`src/rtl/synchronous_fifo_msb_pkg.sv`:
```
// Shared defaults for the MSB-parity synchronous FIFO.
package synchronous_fifo_msb_pkg;

    localparam int DEFAULT_DEPTH      = 8;
    localparam int DEFAULT_DATA_WIDTH = 8;

endpackage

```
`src/rtl/synchronous_fifo_msb_fifo_ptr.sv`:
```
// Wrapping binary pointer with increment enable; the extra MSB carries wrap parity.
module fifo_ptr #(
    parameter int PTR_W = 4
) (
    input  logic             clk,
    input  logic             rst_n,
    input  logic             inc,
    output logic [PTR_W-1:0] ptr
);

    localparam logic [PTR_W-1:0] PTR_ONE = PTR_W'(1);

    logic [PTR_W-1:0] ptr_q;
    logic [PTR_W-1:0] ptr_d;

    // Natural overflow of the full-width counter toggles the wrap bit.
    always_comb begin
        ptr_d = ptr_q;
        if (inc) begin
            ptr_d = ptr_q + PTR_ONE;
        end
    end

    always_ff @(posedge clk or negedge rst_n) begin
        if (!rst_n) begin
            ptr_q <= '0;
        end else begin
            ptr_q <= ptr_d;
        end
    end

    assign ptr = ptr_q;

endmodule

```
`src/rtl/synchronous_fifo_msb.sv`:
```
// Single-clock FIFO using (AW+1)-bit pointers for full/empty detection and a registered read port.
module synchronous_fifo_msb
    import synchronous_fifo_msb_pkg::*;
#(
    parameter int DEPTH      = DEFAULT_DEPTH,
    parameter int DATA_WIDTH = DEFAULT_DATA_WIDTH
) (
    input  logic                  clk,
    input  logic                  rst_n,
    input  logic                  w_en,
    input  logic                  r_en,
    input  logic [DATA_WIDTH-1:0] data_in,
    output logic [DATA_WIDTH-1:0] data_out,
    output logic                  full,
    output logic                  empty
);

    localparam int AW = $clog2(DEPTH);

    logic [AW:0]           wr_ptr;
    logic [AW:0]           rd_ptr;
    logic                  wr_fire;
    logic                  rd_fire;
    logic [DATA_WIDTH-1:0] mem_q [DEPTH];
    logic [DATA_WIDTH-1:0] data_out_q;
    logic [DATA_WIDTH-1:0] data_out_d;

    // Same address with differing wrap bits means the writer is a full lap ahead.
    assign empty = (wr_ptr == rd_ptr);
    assign full  = (wr_ptr[AW] != rd_ptr[AW]) && (wr_ptr[AW-1:0] == rd_ptr[AW-1:0]);

    assign wr_fire = w_en && !full;
    assign rd_fire = r_en && !empty;

    fifo_ptr #(.PTR_W(AW + 1)) u_wr_ptr (
        .clk   (clk),
        .rst_n (rst_n),
        .inc   (wr_fire),
        .ptr   (wr_ptr)
    );

    fifo_ptr #(.PTR_W(AW + 1)) u_rd_ptr (
        .clk   (clk),
        .rst_n (rst_n),
        .inc   (rd_fire),
        .ptr   (rd_ptr)
    );

    always_ff @(posedge clk) begin
        if (wr_fire) begin
            mem_q[wr_ptr[AW-1:0]] <= data_in;
        end
    end

    always_comb begin
        data_out_d = data_out_q;
        if (rd_fire) begin
            data_out_d = mem_q[rd_ptr[AW-1:0]];
        end
    end

    always_ff @(posedge clk or negedge rst_n) begin
        if (!rst_n) begin
            data_out_q <= '0;
        end else begin
            data_out_q <= data_out_d;
        end
    end

    assign data_out = data_out_q;

endmodule

```
`config.mk`:
```
export PLATFORM = asap7
export DESIGN_NAME = synchronous_fifo_msb
export DESIGN_NICKNAME = d
export VERILOG_FILES = /design/src/rtl/synchronous_fifo_msb_pkg.sv /design/src/rtl/synchronous_fifo_msb_fifo_ptr.sv /design/src/rtl/synchronous_fifo_msb.sv
export SDC_FILE = /design/constraint.sdc
export NUM_CORES = 1
export LEC_CHECK = 0
export CORE_ASPECT_RATIO = 1.5
export CORE_MARGIN = 2
export CORE_UTILIZATION = 30
export CORNER = WC
export DETAILED_ROUTE_END_ITERATION = 8
export DONT_BUFFER_PORTS = 1
export GPL_TIMING_DRIVEN = 0
export PLACE_DENSITY_LB_ADDON = 0.25
export SETUP_SLACK_MARGIN = 40.0
export SYNTH_ARGS = -nofsm -noshare
export SYNTH_HDL_FRONTEND = slang
export SYNTH_SLANG_ARGS = --single-unit
```
`constraint.sdc`:
```
# times in ps, capacitances in fF
create_clock -name clk -period 390 [get_ports clk]
set_input_delay 19.5 -clock clk [delete_from_list [all_inputs] [get_ports clk]]
set_output_delay 19.5 -clock clk [all_outputs]
set_load 1 [all_outputs]
```
==> run metrics, run 1 <==
final setup margin=-50.43 ps; Setup Viol. Count Final=82; dpl ws=-50.73 ps; P per Cell Area=about 16000 nW/um^2; Vias=4008; CP max stage cell=DFFASRHQNx1; final period utilization=112.9%; CTS tree=built; Max Slew Vio Count=0; Area contributors post-synth=DFFHQNx1 32%, AO21x1 13%, DFFASRHQNx1 10%, AND3x1 10%, INVx1 6.0%; DR vias/cell=around 6.1; cell family with most CP delay=buffers and inverters; Clock Power Share=between 10% and 20%; Cell Int Power=738.9 uW; largest area contributor in the netlist=DFFHQNx1; Critical Path Start Type=flop; I/O Buffers=0; Combinational Power Share=a little over half; most frequent cell after synthesis=AO21x1; number of global-route vias before repair=3860; maxcap violations=0; CP Class=reg -> reg; total I/O pin count=22; H-tree depth=3; sw frac=34.61%; Clock Path Buffers=2; Post-Syn Instances=around 460; WL/cell=2.133 um; clk sinks=80; outcome=finished, violations left; fmax=2271 MHz; sequential power share=35.2%; Total Nets Final=roughly 540; critical path cell sequence=BUFx6f > XOR2x2 > OR4x2 > BUFx3 > BUFx8 > NAND2x2 > AO21x2; RSZ-0062 raised after global routing=yes; final wirelength=1395 um; post-synth top area share=about 32%; Peak VDD IR=7535 uV; Max stage delay on crit path=96 ps; Post-DRT Antenna Nets=0; final hold viol count=4; DPL Wire Length=1009 um; count of state elements after synthesis=80; Core Rows=slightly above 60; Initial Util=30.67%; gr ovfl total=0; 1st-iter DRT viols=between 90 and 100; Non-Filler Instances=654; Least-Margin Pin Slew=106.4 ps; Main synth FF type=DFFHQNx1; first-pass GRT wire length=2115 um; CP Data Required Time=between 400 and 500 ps; Ys Warns=1; router iterations before antenna repair=4; clock transition at the registers of the reported paths=38 ps; # diodes=0; Crit path buffers/inverters=3; critical path arrival=around 520 ps; Final Util=36.44%; Tmin final=between 400 and 500 ps; Clk Latency, worst-skew pair=94 ps; largest net degree at the start of global routing=17; Setup Skew=6.707 ps; HP Class=in -> async; Die X=between 15 and 20 um; Die Span Y=roughly 21 um; core area=around 190 sq um; WHS=-0.6019 ps; Die ar.=322.6 sq um; layout cell share with drive strength beyond 1=a little under a third; top cells by count, synth=86 x AO21x1, 79 x INVx1, 68 x AND3x1, 64 x DFFHQNx1, 36 x NAND2x1; Total Routing Usage GR=5.376%; number of buffers created by CTS=9; Syn Area/Cell=0.1273 sq um; Post-route DRC=0; Final Wtd Congestion=between 0.5 and 0.6; Worst path depth=7; CP Capture Type=flop; reg2reg path depth=7; Max-Slew Margin vs Limit=66.75%; Seq/Total Area, Yosys=42.68%; Cell Area, Synth=about 58 sq um; critical path fanouts, max=10; Final TNS setup=-2629 ps; Psw=391.5 uW; Synth cell types=25; violated checks=hold timing, setup timing; Clock Tree Root=BUFx4; Leakage=0.7759 uW; Layout Area Growth over Synthesis=18.82%; asr flop ratio synth=about 20%; Placed Instances=approximately 590
## state kept, by name, summed over array words and instances, names as in the netlist
register      count
mem_q            64
u_wr_ptr.ptr      4
data_out          8
u_rd_ptr.ptr      4
## timing repair
action	4_1_cts	5_1_grt
gates resized for setup	30	1
hold buffers	23	1
gates cloned	2	0
setup buffers	17	1
hold endpoints to repair	91	1
setup endpoints to repair	82	82
pin swaps	35	4
## metrics by stage
step           total power, uW  instance area, sq um
5_1_grt                   1173                 68.85
3_3_place_gp             941.9                 62.50
3_5_place_dp             944.1                 62.50
2_1_floorplan            868.5                 58.89
4_1_cts                   1133                 68.67
6_report                  1131                 68.85
## cells in the final DEF (no fill, tap or decap), types with 4 or more instances in the layout
cell	instances
BUFx12f	8
XNOR2x2	7
OA31x2	8
AND3x1	67
INVx1	76
NAND2x2	11
BUFx3	10
BUFx2	45
AO21x1	86
TIEHIx1	16
NOR2x1	4
DFFHQNx1	64
DFFASRHQNx1	16
XOR2x2	5
AND4x1	8
OA21x2	17
BUFx4	10
OA211x2	16
BUFx6f	5
NAND2x1	32
## final cells by class
type	instances	area (sq um)
tie	16	0.6998
clock buffer	15	1.823
inverter	79	3.543
buffer	28	3.835
tap	124	3.616
clock inverter	1	0.07290
multi-input combinational	269	27.05
timing repair buffer	42	3.485
fill	916	120.1
sequential	80	24.73
## final timing paths
path                                               end                        start  slack, ps
max                              mem_q[0][2]$_DFFE_PP_  u_wr_ptr.ptr[1]$_DFFE_PN0P_        -50
min reg2reg                      mem_q[7][0]$_DFFE_PP_        mem_q[7][0]$_DFFE_PP_         94
min                            data_out[2]$_DFFE_PN0P_                        rst_n       -0.6
max reg2reg                      mem_q[0][2]$_DFFE_PP_  u_wr_ptr.ptr[1]$_DFFE_PN0P_        -50
max in group asynchronous  u_rd_ptr.ptr[2]$_DFFE_PN0P_                        rst_n        352
min in group clk               data_out[6]$_DFFE_PN0P_                         r_en          6
## per-layer routing
layer	wire length, um	GRT usage [%]	vias to the layer above	part of all wire, %
M6	0	0	0	0
M3	757	12.13	149	54
M5	43	1.819	0	3.1
M7	0	0	-	0
M1	-	-	1628	-
M2	513	10.75	2206	37
M4	81	1.128	25	5.8
## cell families after synthesis
logic type      after synthesis  synth area share, %
compound gates              130                22.77
xor+xnor                     12                3.322
buf+inv                     107                11.50
flops                        80                42.68
other cells                   1              0.07549
simple gates                125                19.65
## power by group through the flow
stage	sequential [uW]	combinational (uW)	clock (uW)
after floorplan	406	462	0
after global placement	414	528	0
after detailed placement	414	530	0
after CTS	399	602	132
after global routing	403	631	138
final	398	602	132
## tightest hold or removal path: stages
cell	delay (ps)
BUFx2	19
BUFx2	23
BUFx2	24
BUFx2	59
(Power assumes the default switching activity.)
==> inputs of run 2 (changes only) <==
CTS_CLUSTER_DIAMETER = 30   (was not set)
MAX_ROUTING_LAYER = M5   (was not set)
==> run 2 against run 1 <==
Global-route usage grew 1.6 points. Flip-flop and latch count is the same. Largest cell class unchanged. Power is essentially flat. The flow finishes with violations (setup timing). First-iteration DRC count grew 9.9%. Critical path type unchanged.
==> run metrics, run 2 (synthesized netlist as in run 1, its figures left out) <==
CP max stage cell=DFFASRHQNx1; Die Span Y=between 20 and 25 um; reg-to-reg endpoint=mem_q[0][2]$_DFFE_PP_; clock transition at the registers of the reported paths=38 ps; crit path from=u_wr_ptr.ptr[1]$_DFFE_PN0P_; gr ovfl total=0; Clock Path Buffers=2; H-tree depth=3; Clk Latency, worst-skew pair=94 ps; DP Area=between 60 and 70 sq um; final hold viol count=0; Setup Skew=around 6.0 ps; Peak VDD IR=7541 uV; WL/cell=2.116 um; critical path fanouts, max=10; I/O Buffers=0; leading cell type in the layout, fill and taps excluded=AO21x1; number of buffers created by CTS=9; Max Slew Vio Count=0; M2 Wirelength=around 510 um; Leakage=slightly below 0.8 uW; clk sinks=80; WHS=0.3690 ps; Setup Viol. Count Final=82; Core Rows=a little over 60; Tot Pwr=1130 uW; final setup margin=-50.16 ps; Final Wtd Congestion=0.6247; Vias=4023; CTS tree=built; outcome=finished, violations left; CP Capture Type=flop; most frequent cells in the layout=86 x AO21x1, 76 x INVx1, 67 x AND3x1; Die X=15.35 um; # diodes=0; Die ar.=about 320 sq um; HP Class=in -> async; total I/O pin count=22; Least-Margin Pin Slew=roughly 110 ps; violated checks=setup timing; DR vias/cell=6.151; Layout Area Growth over Synthesis=18.82%; Initial Util=30.67%; final wirelength=~1400 um; critical path arrival=between 500 and 600 ps; reg2reg path depth=7; 1st-iter DRT viols=100; CP Class=reg -> reg; Total Nets Final=about 540; r2r startpoint=u_wr_ptr.ptr[1]$_DFFE_PN0P_; Clock Tree Root=BUFx4; maxcap violations=0; Max stage delay on crit path=97 ps; FF-to-FF setup slack=-50 ps; Post-route DRC=0; fmax=2272 MHz; RSZ-0062 raised after global routing=yes; Placed Instances=594; Critical Path Start Type=flop; final period utilization=112.9%; largest net degree at the start of global routing=17; core area=approximately 190 sq um; DPL Wire Length=1009 um; Total Routing Usage GR=6.985%; design area=just under 70 sq um; P per Cell Area=16420 nW/um^2; router iterations before antenna repair=3; number of global-route vias before repair=3848; Largest register FFs=between 60 and 70; DR WL M4=76 um; Post-DRT Antenna Nets=0; routed wire length on M3=764 um; critical path cell sequence=BUFx6f > XOR2x2 > OR4x2 > BUFx3 > BUFx8 > NAND2x2 > AO21x2; Final TNS setup=-2625 ps; Max-Slew Margin vs Limit=65.85%; Non-Filler Instances=around 650; layout cell share with drive strength beyond 1=about 30%; CP Data Required Time=around 460 ps; Tmin final=440.2 ps; first-pass GRT wire length=2106 um
## run 2: where the power goes
| part | switching (uW) | internal (uW) | leakage [uW] | total, uW |
|---|---|---|---|---|
| Clock | 63.9 | 67.5 | 0.0331 | 131 |
| Combinational | 285 | 316 | 0.514 | 601 |
| Sequential | 42.0 | 355 | 0.229 | 398 |
## run 2: how the worst max path moves through the flow
stage | to | slack (ps) | cells past startpoint
floorplan | u_wr_ptr.ptr[1]$_DFFE_PN0P_ | -13 | 5
global placement | u_wr_ptr.ptr[3]$_DFFE_PN0P_ | -54 | 5
detailed placement | u_wr_ptr.ptr[3]$_DFFE_PN0P_ | -51 | 5
CTS | full | -50 | 6
global route | full | -63 | 6
finish | mem_q[0][2]$_DFFE_PP_ | -50 | 7
## run 2: worst max-delay path, delay by kind of cell (launching register included)
kind	cells	cell delay, ps
DFF	1	97
and+or+nand+nor	2	117
AOI/OAI and AO/OA	1	41
buffers and inverters	3	123
xor gates and xnor gates	1	40
## run 2: area by class of cell
type / instances / area, sq um
fill: 916 / 120.1
clock buffer: 15 / 1.823
inverter: 79 / 3.543
sequential: 80 / 24.73
tie: 16 / 0.6998
tap: 124 / 3.616
timing repair buffer: 42 / 3.485
clock inverter: 1 / 0.07290
multi-input combinational: 269 / 27.05
buffer: 28 / 3.835
## run 2: what timing repair did
action	4_1_cts	5_1_grt
hold endpoints to repair	91	1
setup buffers	17	1
pin swaps	35	4
gates resized for setup	30	1
hold buffers	23	1
setup endpoints to repair	82	82
cloned	2	0
## run 2: metal layers
metal	track usage [%]	part of all wire, %
M5	1.581	2.6
M3	12.28	55
M2	10.78	37
M7	-	0
M4	1.066	5.5
M6	-	0
## run 2: per-stage QoR
step           setup WS, ps  utilization (%)
2_1_floorplan        -12.67                -
3_3_place_gp         -53.68            33.08
3_5_place_dp         -50.82            33.08
4_1_cts              -49.69            36.35
5_1_grt              -62.62            36.44
6_report             -50.16            36.44
==> inputs of run 3 (changes only) <==
ABC_AREA = 1   (was not set)
==> run 3 against run 2 <==
Clock power is essentially flat. Worst hold slack better by 4.5 ps. Non-clock buffer count increased by 23. The run still ends with setup timing unresolved. Critical path depth is 2 higher. Largest cell class unchanged. Area after synthesis grew 31%. Wire length increased by 26%.
==> run metrics, run 3 <==
I/O Buffers=0; Synth cell types=27; CP Capture Type=flop; total I/O pin count=22; layout cell share with drive strength beyond 1=26.62%; core area=about 250 sq um; post-synth top area share=24.60%; maxcap violations=0; largest area contributor in the netlist=DFFHQNx1; Combinational Power Share=61.6%; Total Routing Usage GR=7.082%; Setup Viol. Count Final=79; Core Rows=71; Least-Margin Pin Slew=between 100 and 150 ps; Tmin final=just over 400 ps; Cell Area, Synth=75.87 sq um; Die X=~17 um; top cells by count, synth=99 x NAND2x1, 89 x INVx1, 83 x OAI21x1, 70 x NOR2x1; number of buffers created by CTS=9; dpl ws=-56.70 ps; Area contributors post-synth=DFFHQNx1 25%, NAND3x1 14%, OAI21x1 13%, NAND2x1 11%, NOR2x1 8.1%; # diodes=0; Initial Util=30.67%; Main synth FF type=DFFHQNx1; Post-Syn Instances=602; Final Util=between 30% and 40%; main combinational cell family by area after synthesis=simple AND/OR/NAND/NOR gates; H-tree depth=3; Final Wtd Congestion=0.5983; sw frac=44.27%; Syn Area/Cell=0.1260 sq um; gr ovfl total=0; fmax=2435 MHz; DR vias/cell=5.983; router iterations before antenna repair=4; Post-route DRC=0; clk sinks=80; Adder-Cell Fraction of Synth Area=0%; CP Class=reg -> reg; number of global-route vias before repair=4753; Post-DRT Antenna Nets=0; first-pass GRT wire length=around 2600 um; Clock Power Share=9.7%; critical path fanouts, max=10; Clock Path Buffers=2; most frequent cell after synthesis=NAND2x1; Max Slew Vio Count=0; area share of and/or/nand/nor cells after synthesis=36.53%; Leakage=~0.91 uW; Largest register FFs=64; post-synthesis xor/xnor area fraction=3.017%; asr flop ratio synth=between 20% and 30%; leading cell type in the layout, fill and taps excluded=NAND2x1; largest net degree at the start of global routing=17; Setup Skew=6.622 ps; DR WL M4=69 um; critical path arrival=484 ps; final setup margin=-20.64 ps; final period utilization=105.3%; most frequent cells in the layout=88 x NAND2x1, 83 x OAI21x1, 80 x INVx1; Die ar.=398.7 sq um; outcome=finished, violations left; WL/cell=2.113 um; Total Nets Final=approximately 700; final wirelength=between 1500 and 2000 um; clock transition at the registers of the reported paths=39 ps; Cell Int Power=759.7 uW; Clock Tree Root=BUFx4; count of state elements after synthesis=80; Layout Area Growth over Synthesis=21.27%; Max-Slew Margin vs Limit=59.27%; Vias=approximately 5000; crit path from=u_rd_ptr.ptr[2]$_DFFE_PN0P_; sequential power share=28.7%; Seq/Total Area, Yosys=between 30% and 40%; P per Cell Area=14830 nW/um^2; post-synthesis compound-gate area fraction=17.18%; HP Class=in -> reg; Critical Path Start Type=flop; CP Data Required Time=464 ps; r2r startpoint=u_rd_ptr.ptr[2]$_DFFE_PN0P_; hold_sp=data_in[3]; Ys Warns=1; RSZ-0062 raised after global routing=yes; Peak VDD IR=~3400 uV; Die Span Y=23.48 um; violated checks=setup timing; DPL Wire Length=1263 um; final hold viol count=0; M2 Wirelength=663 um; Psw=roughly 600 uW; routed wire length on M3=about 970 um; Clk Latency, worst-skew pair=95 ps; 1st-iter DRT viols=62; WHS=a little under 5 ps; CTS tree=built
-- run 3: timing repair --
item | 4_1_cts | 5_1_grt
pin swaps | 20 | 21
hold buffers | 13 | 3
setup buffers | 25 | 0
endpoints found under the setup margin | 82 | 82
gates resized for setup | 101 | 10
gates cloned | 6 | 0
endpoints found under the hold margin | 55 | 3
-- run 3: power by group through the flow --
stage | logic, uW | clock network, uW | registers (uW)
after floorplan | 642 | 0 | 399
after global placement | 719 | 0 | 406
after detailed placement | 726 | 0 | 407
after CTS | 835 | 134 | 392
after global routing | 884 | 140 | 396
final | 840 | 133 | 392
-- run 3: area by class of cell --
class	instances	area, sq um
sequential	80	24.73
inverter	90	4.287
fill	1175	155.4
tie	16	0.6998
multi-input combinational	385	44.94
clock inverter	1	0.08748
timing repair buffer	47	4.768
tap	142	4.141
buffer	46	6.576
clock buffer	15	1.793
-- run 3: cell families after synthesis --
family	count (synthesis)
and+or+nand+nor	253
buffers and inverters	136
AOI/OAI and AO/OA	118
DFF	80
xor gates and xnor gates	14
other	1
-- run 3: critical path: stages, from the launching register on --
cell and delay [ps]:
DFFASRHQNx1 103, BUFx3 38, BUFx6f 26, XNOR2x1 29, NAND3x2 27, OAI21x1 39, BUFx6f 48, BUFx12f 35
OAI21x1 17, NAND2x1 18
-- run 3: final timing paths --
kind                                                 to  cells past startpoint  slack (ps)
worst min register to register    mem_q[5][0]$_DFFE_PP_                      3          90
max in group asynchronous       data_out[4]$_DFFE_PN0P_                      5         332
worst min-delay path              mem_q[7][3]$_DFFE_PP_                      3           5
worst max register to register    mem_q[5][5]$_DFFE_PP_                      9         -21
min in group asynchronous       data_out[0]$_DFFE_PN0P_                      5          21
worst max-delay path              mem_q[5][5]$_DFFE_PP_                      9         -21
-- run 3: stage by stage --
stage | power, uW | setup TNS (ps) | instance area, sq um | instances
floorplan | 1041 | -42.14 | 77.62 | 617
global placement | 1125 | -2762 | 81.76 | 759
detailed placement | 1132 | -3021 | 81.76 | 759
CTS | 1361 | -903.0 | 91.30 | 819
global route | 1420 | -2007 | 92.01 | 822
finish | 1365 | -1099 | 92.01 | 822
-- run 3: routing by layer --
metal / global-route usage [%] / vias to the layer above / share of wire [%]
M1: - / 1979 / -
M2: 11.17 / 2796 / 38
M3: 12.25 / 121 / 56
M4: 1.053 / 22 / 4.0
M5: 1.577 / 0 / 1.8
M6: - / 0 / 0
M7: - / - / 0
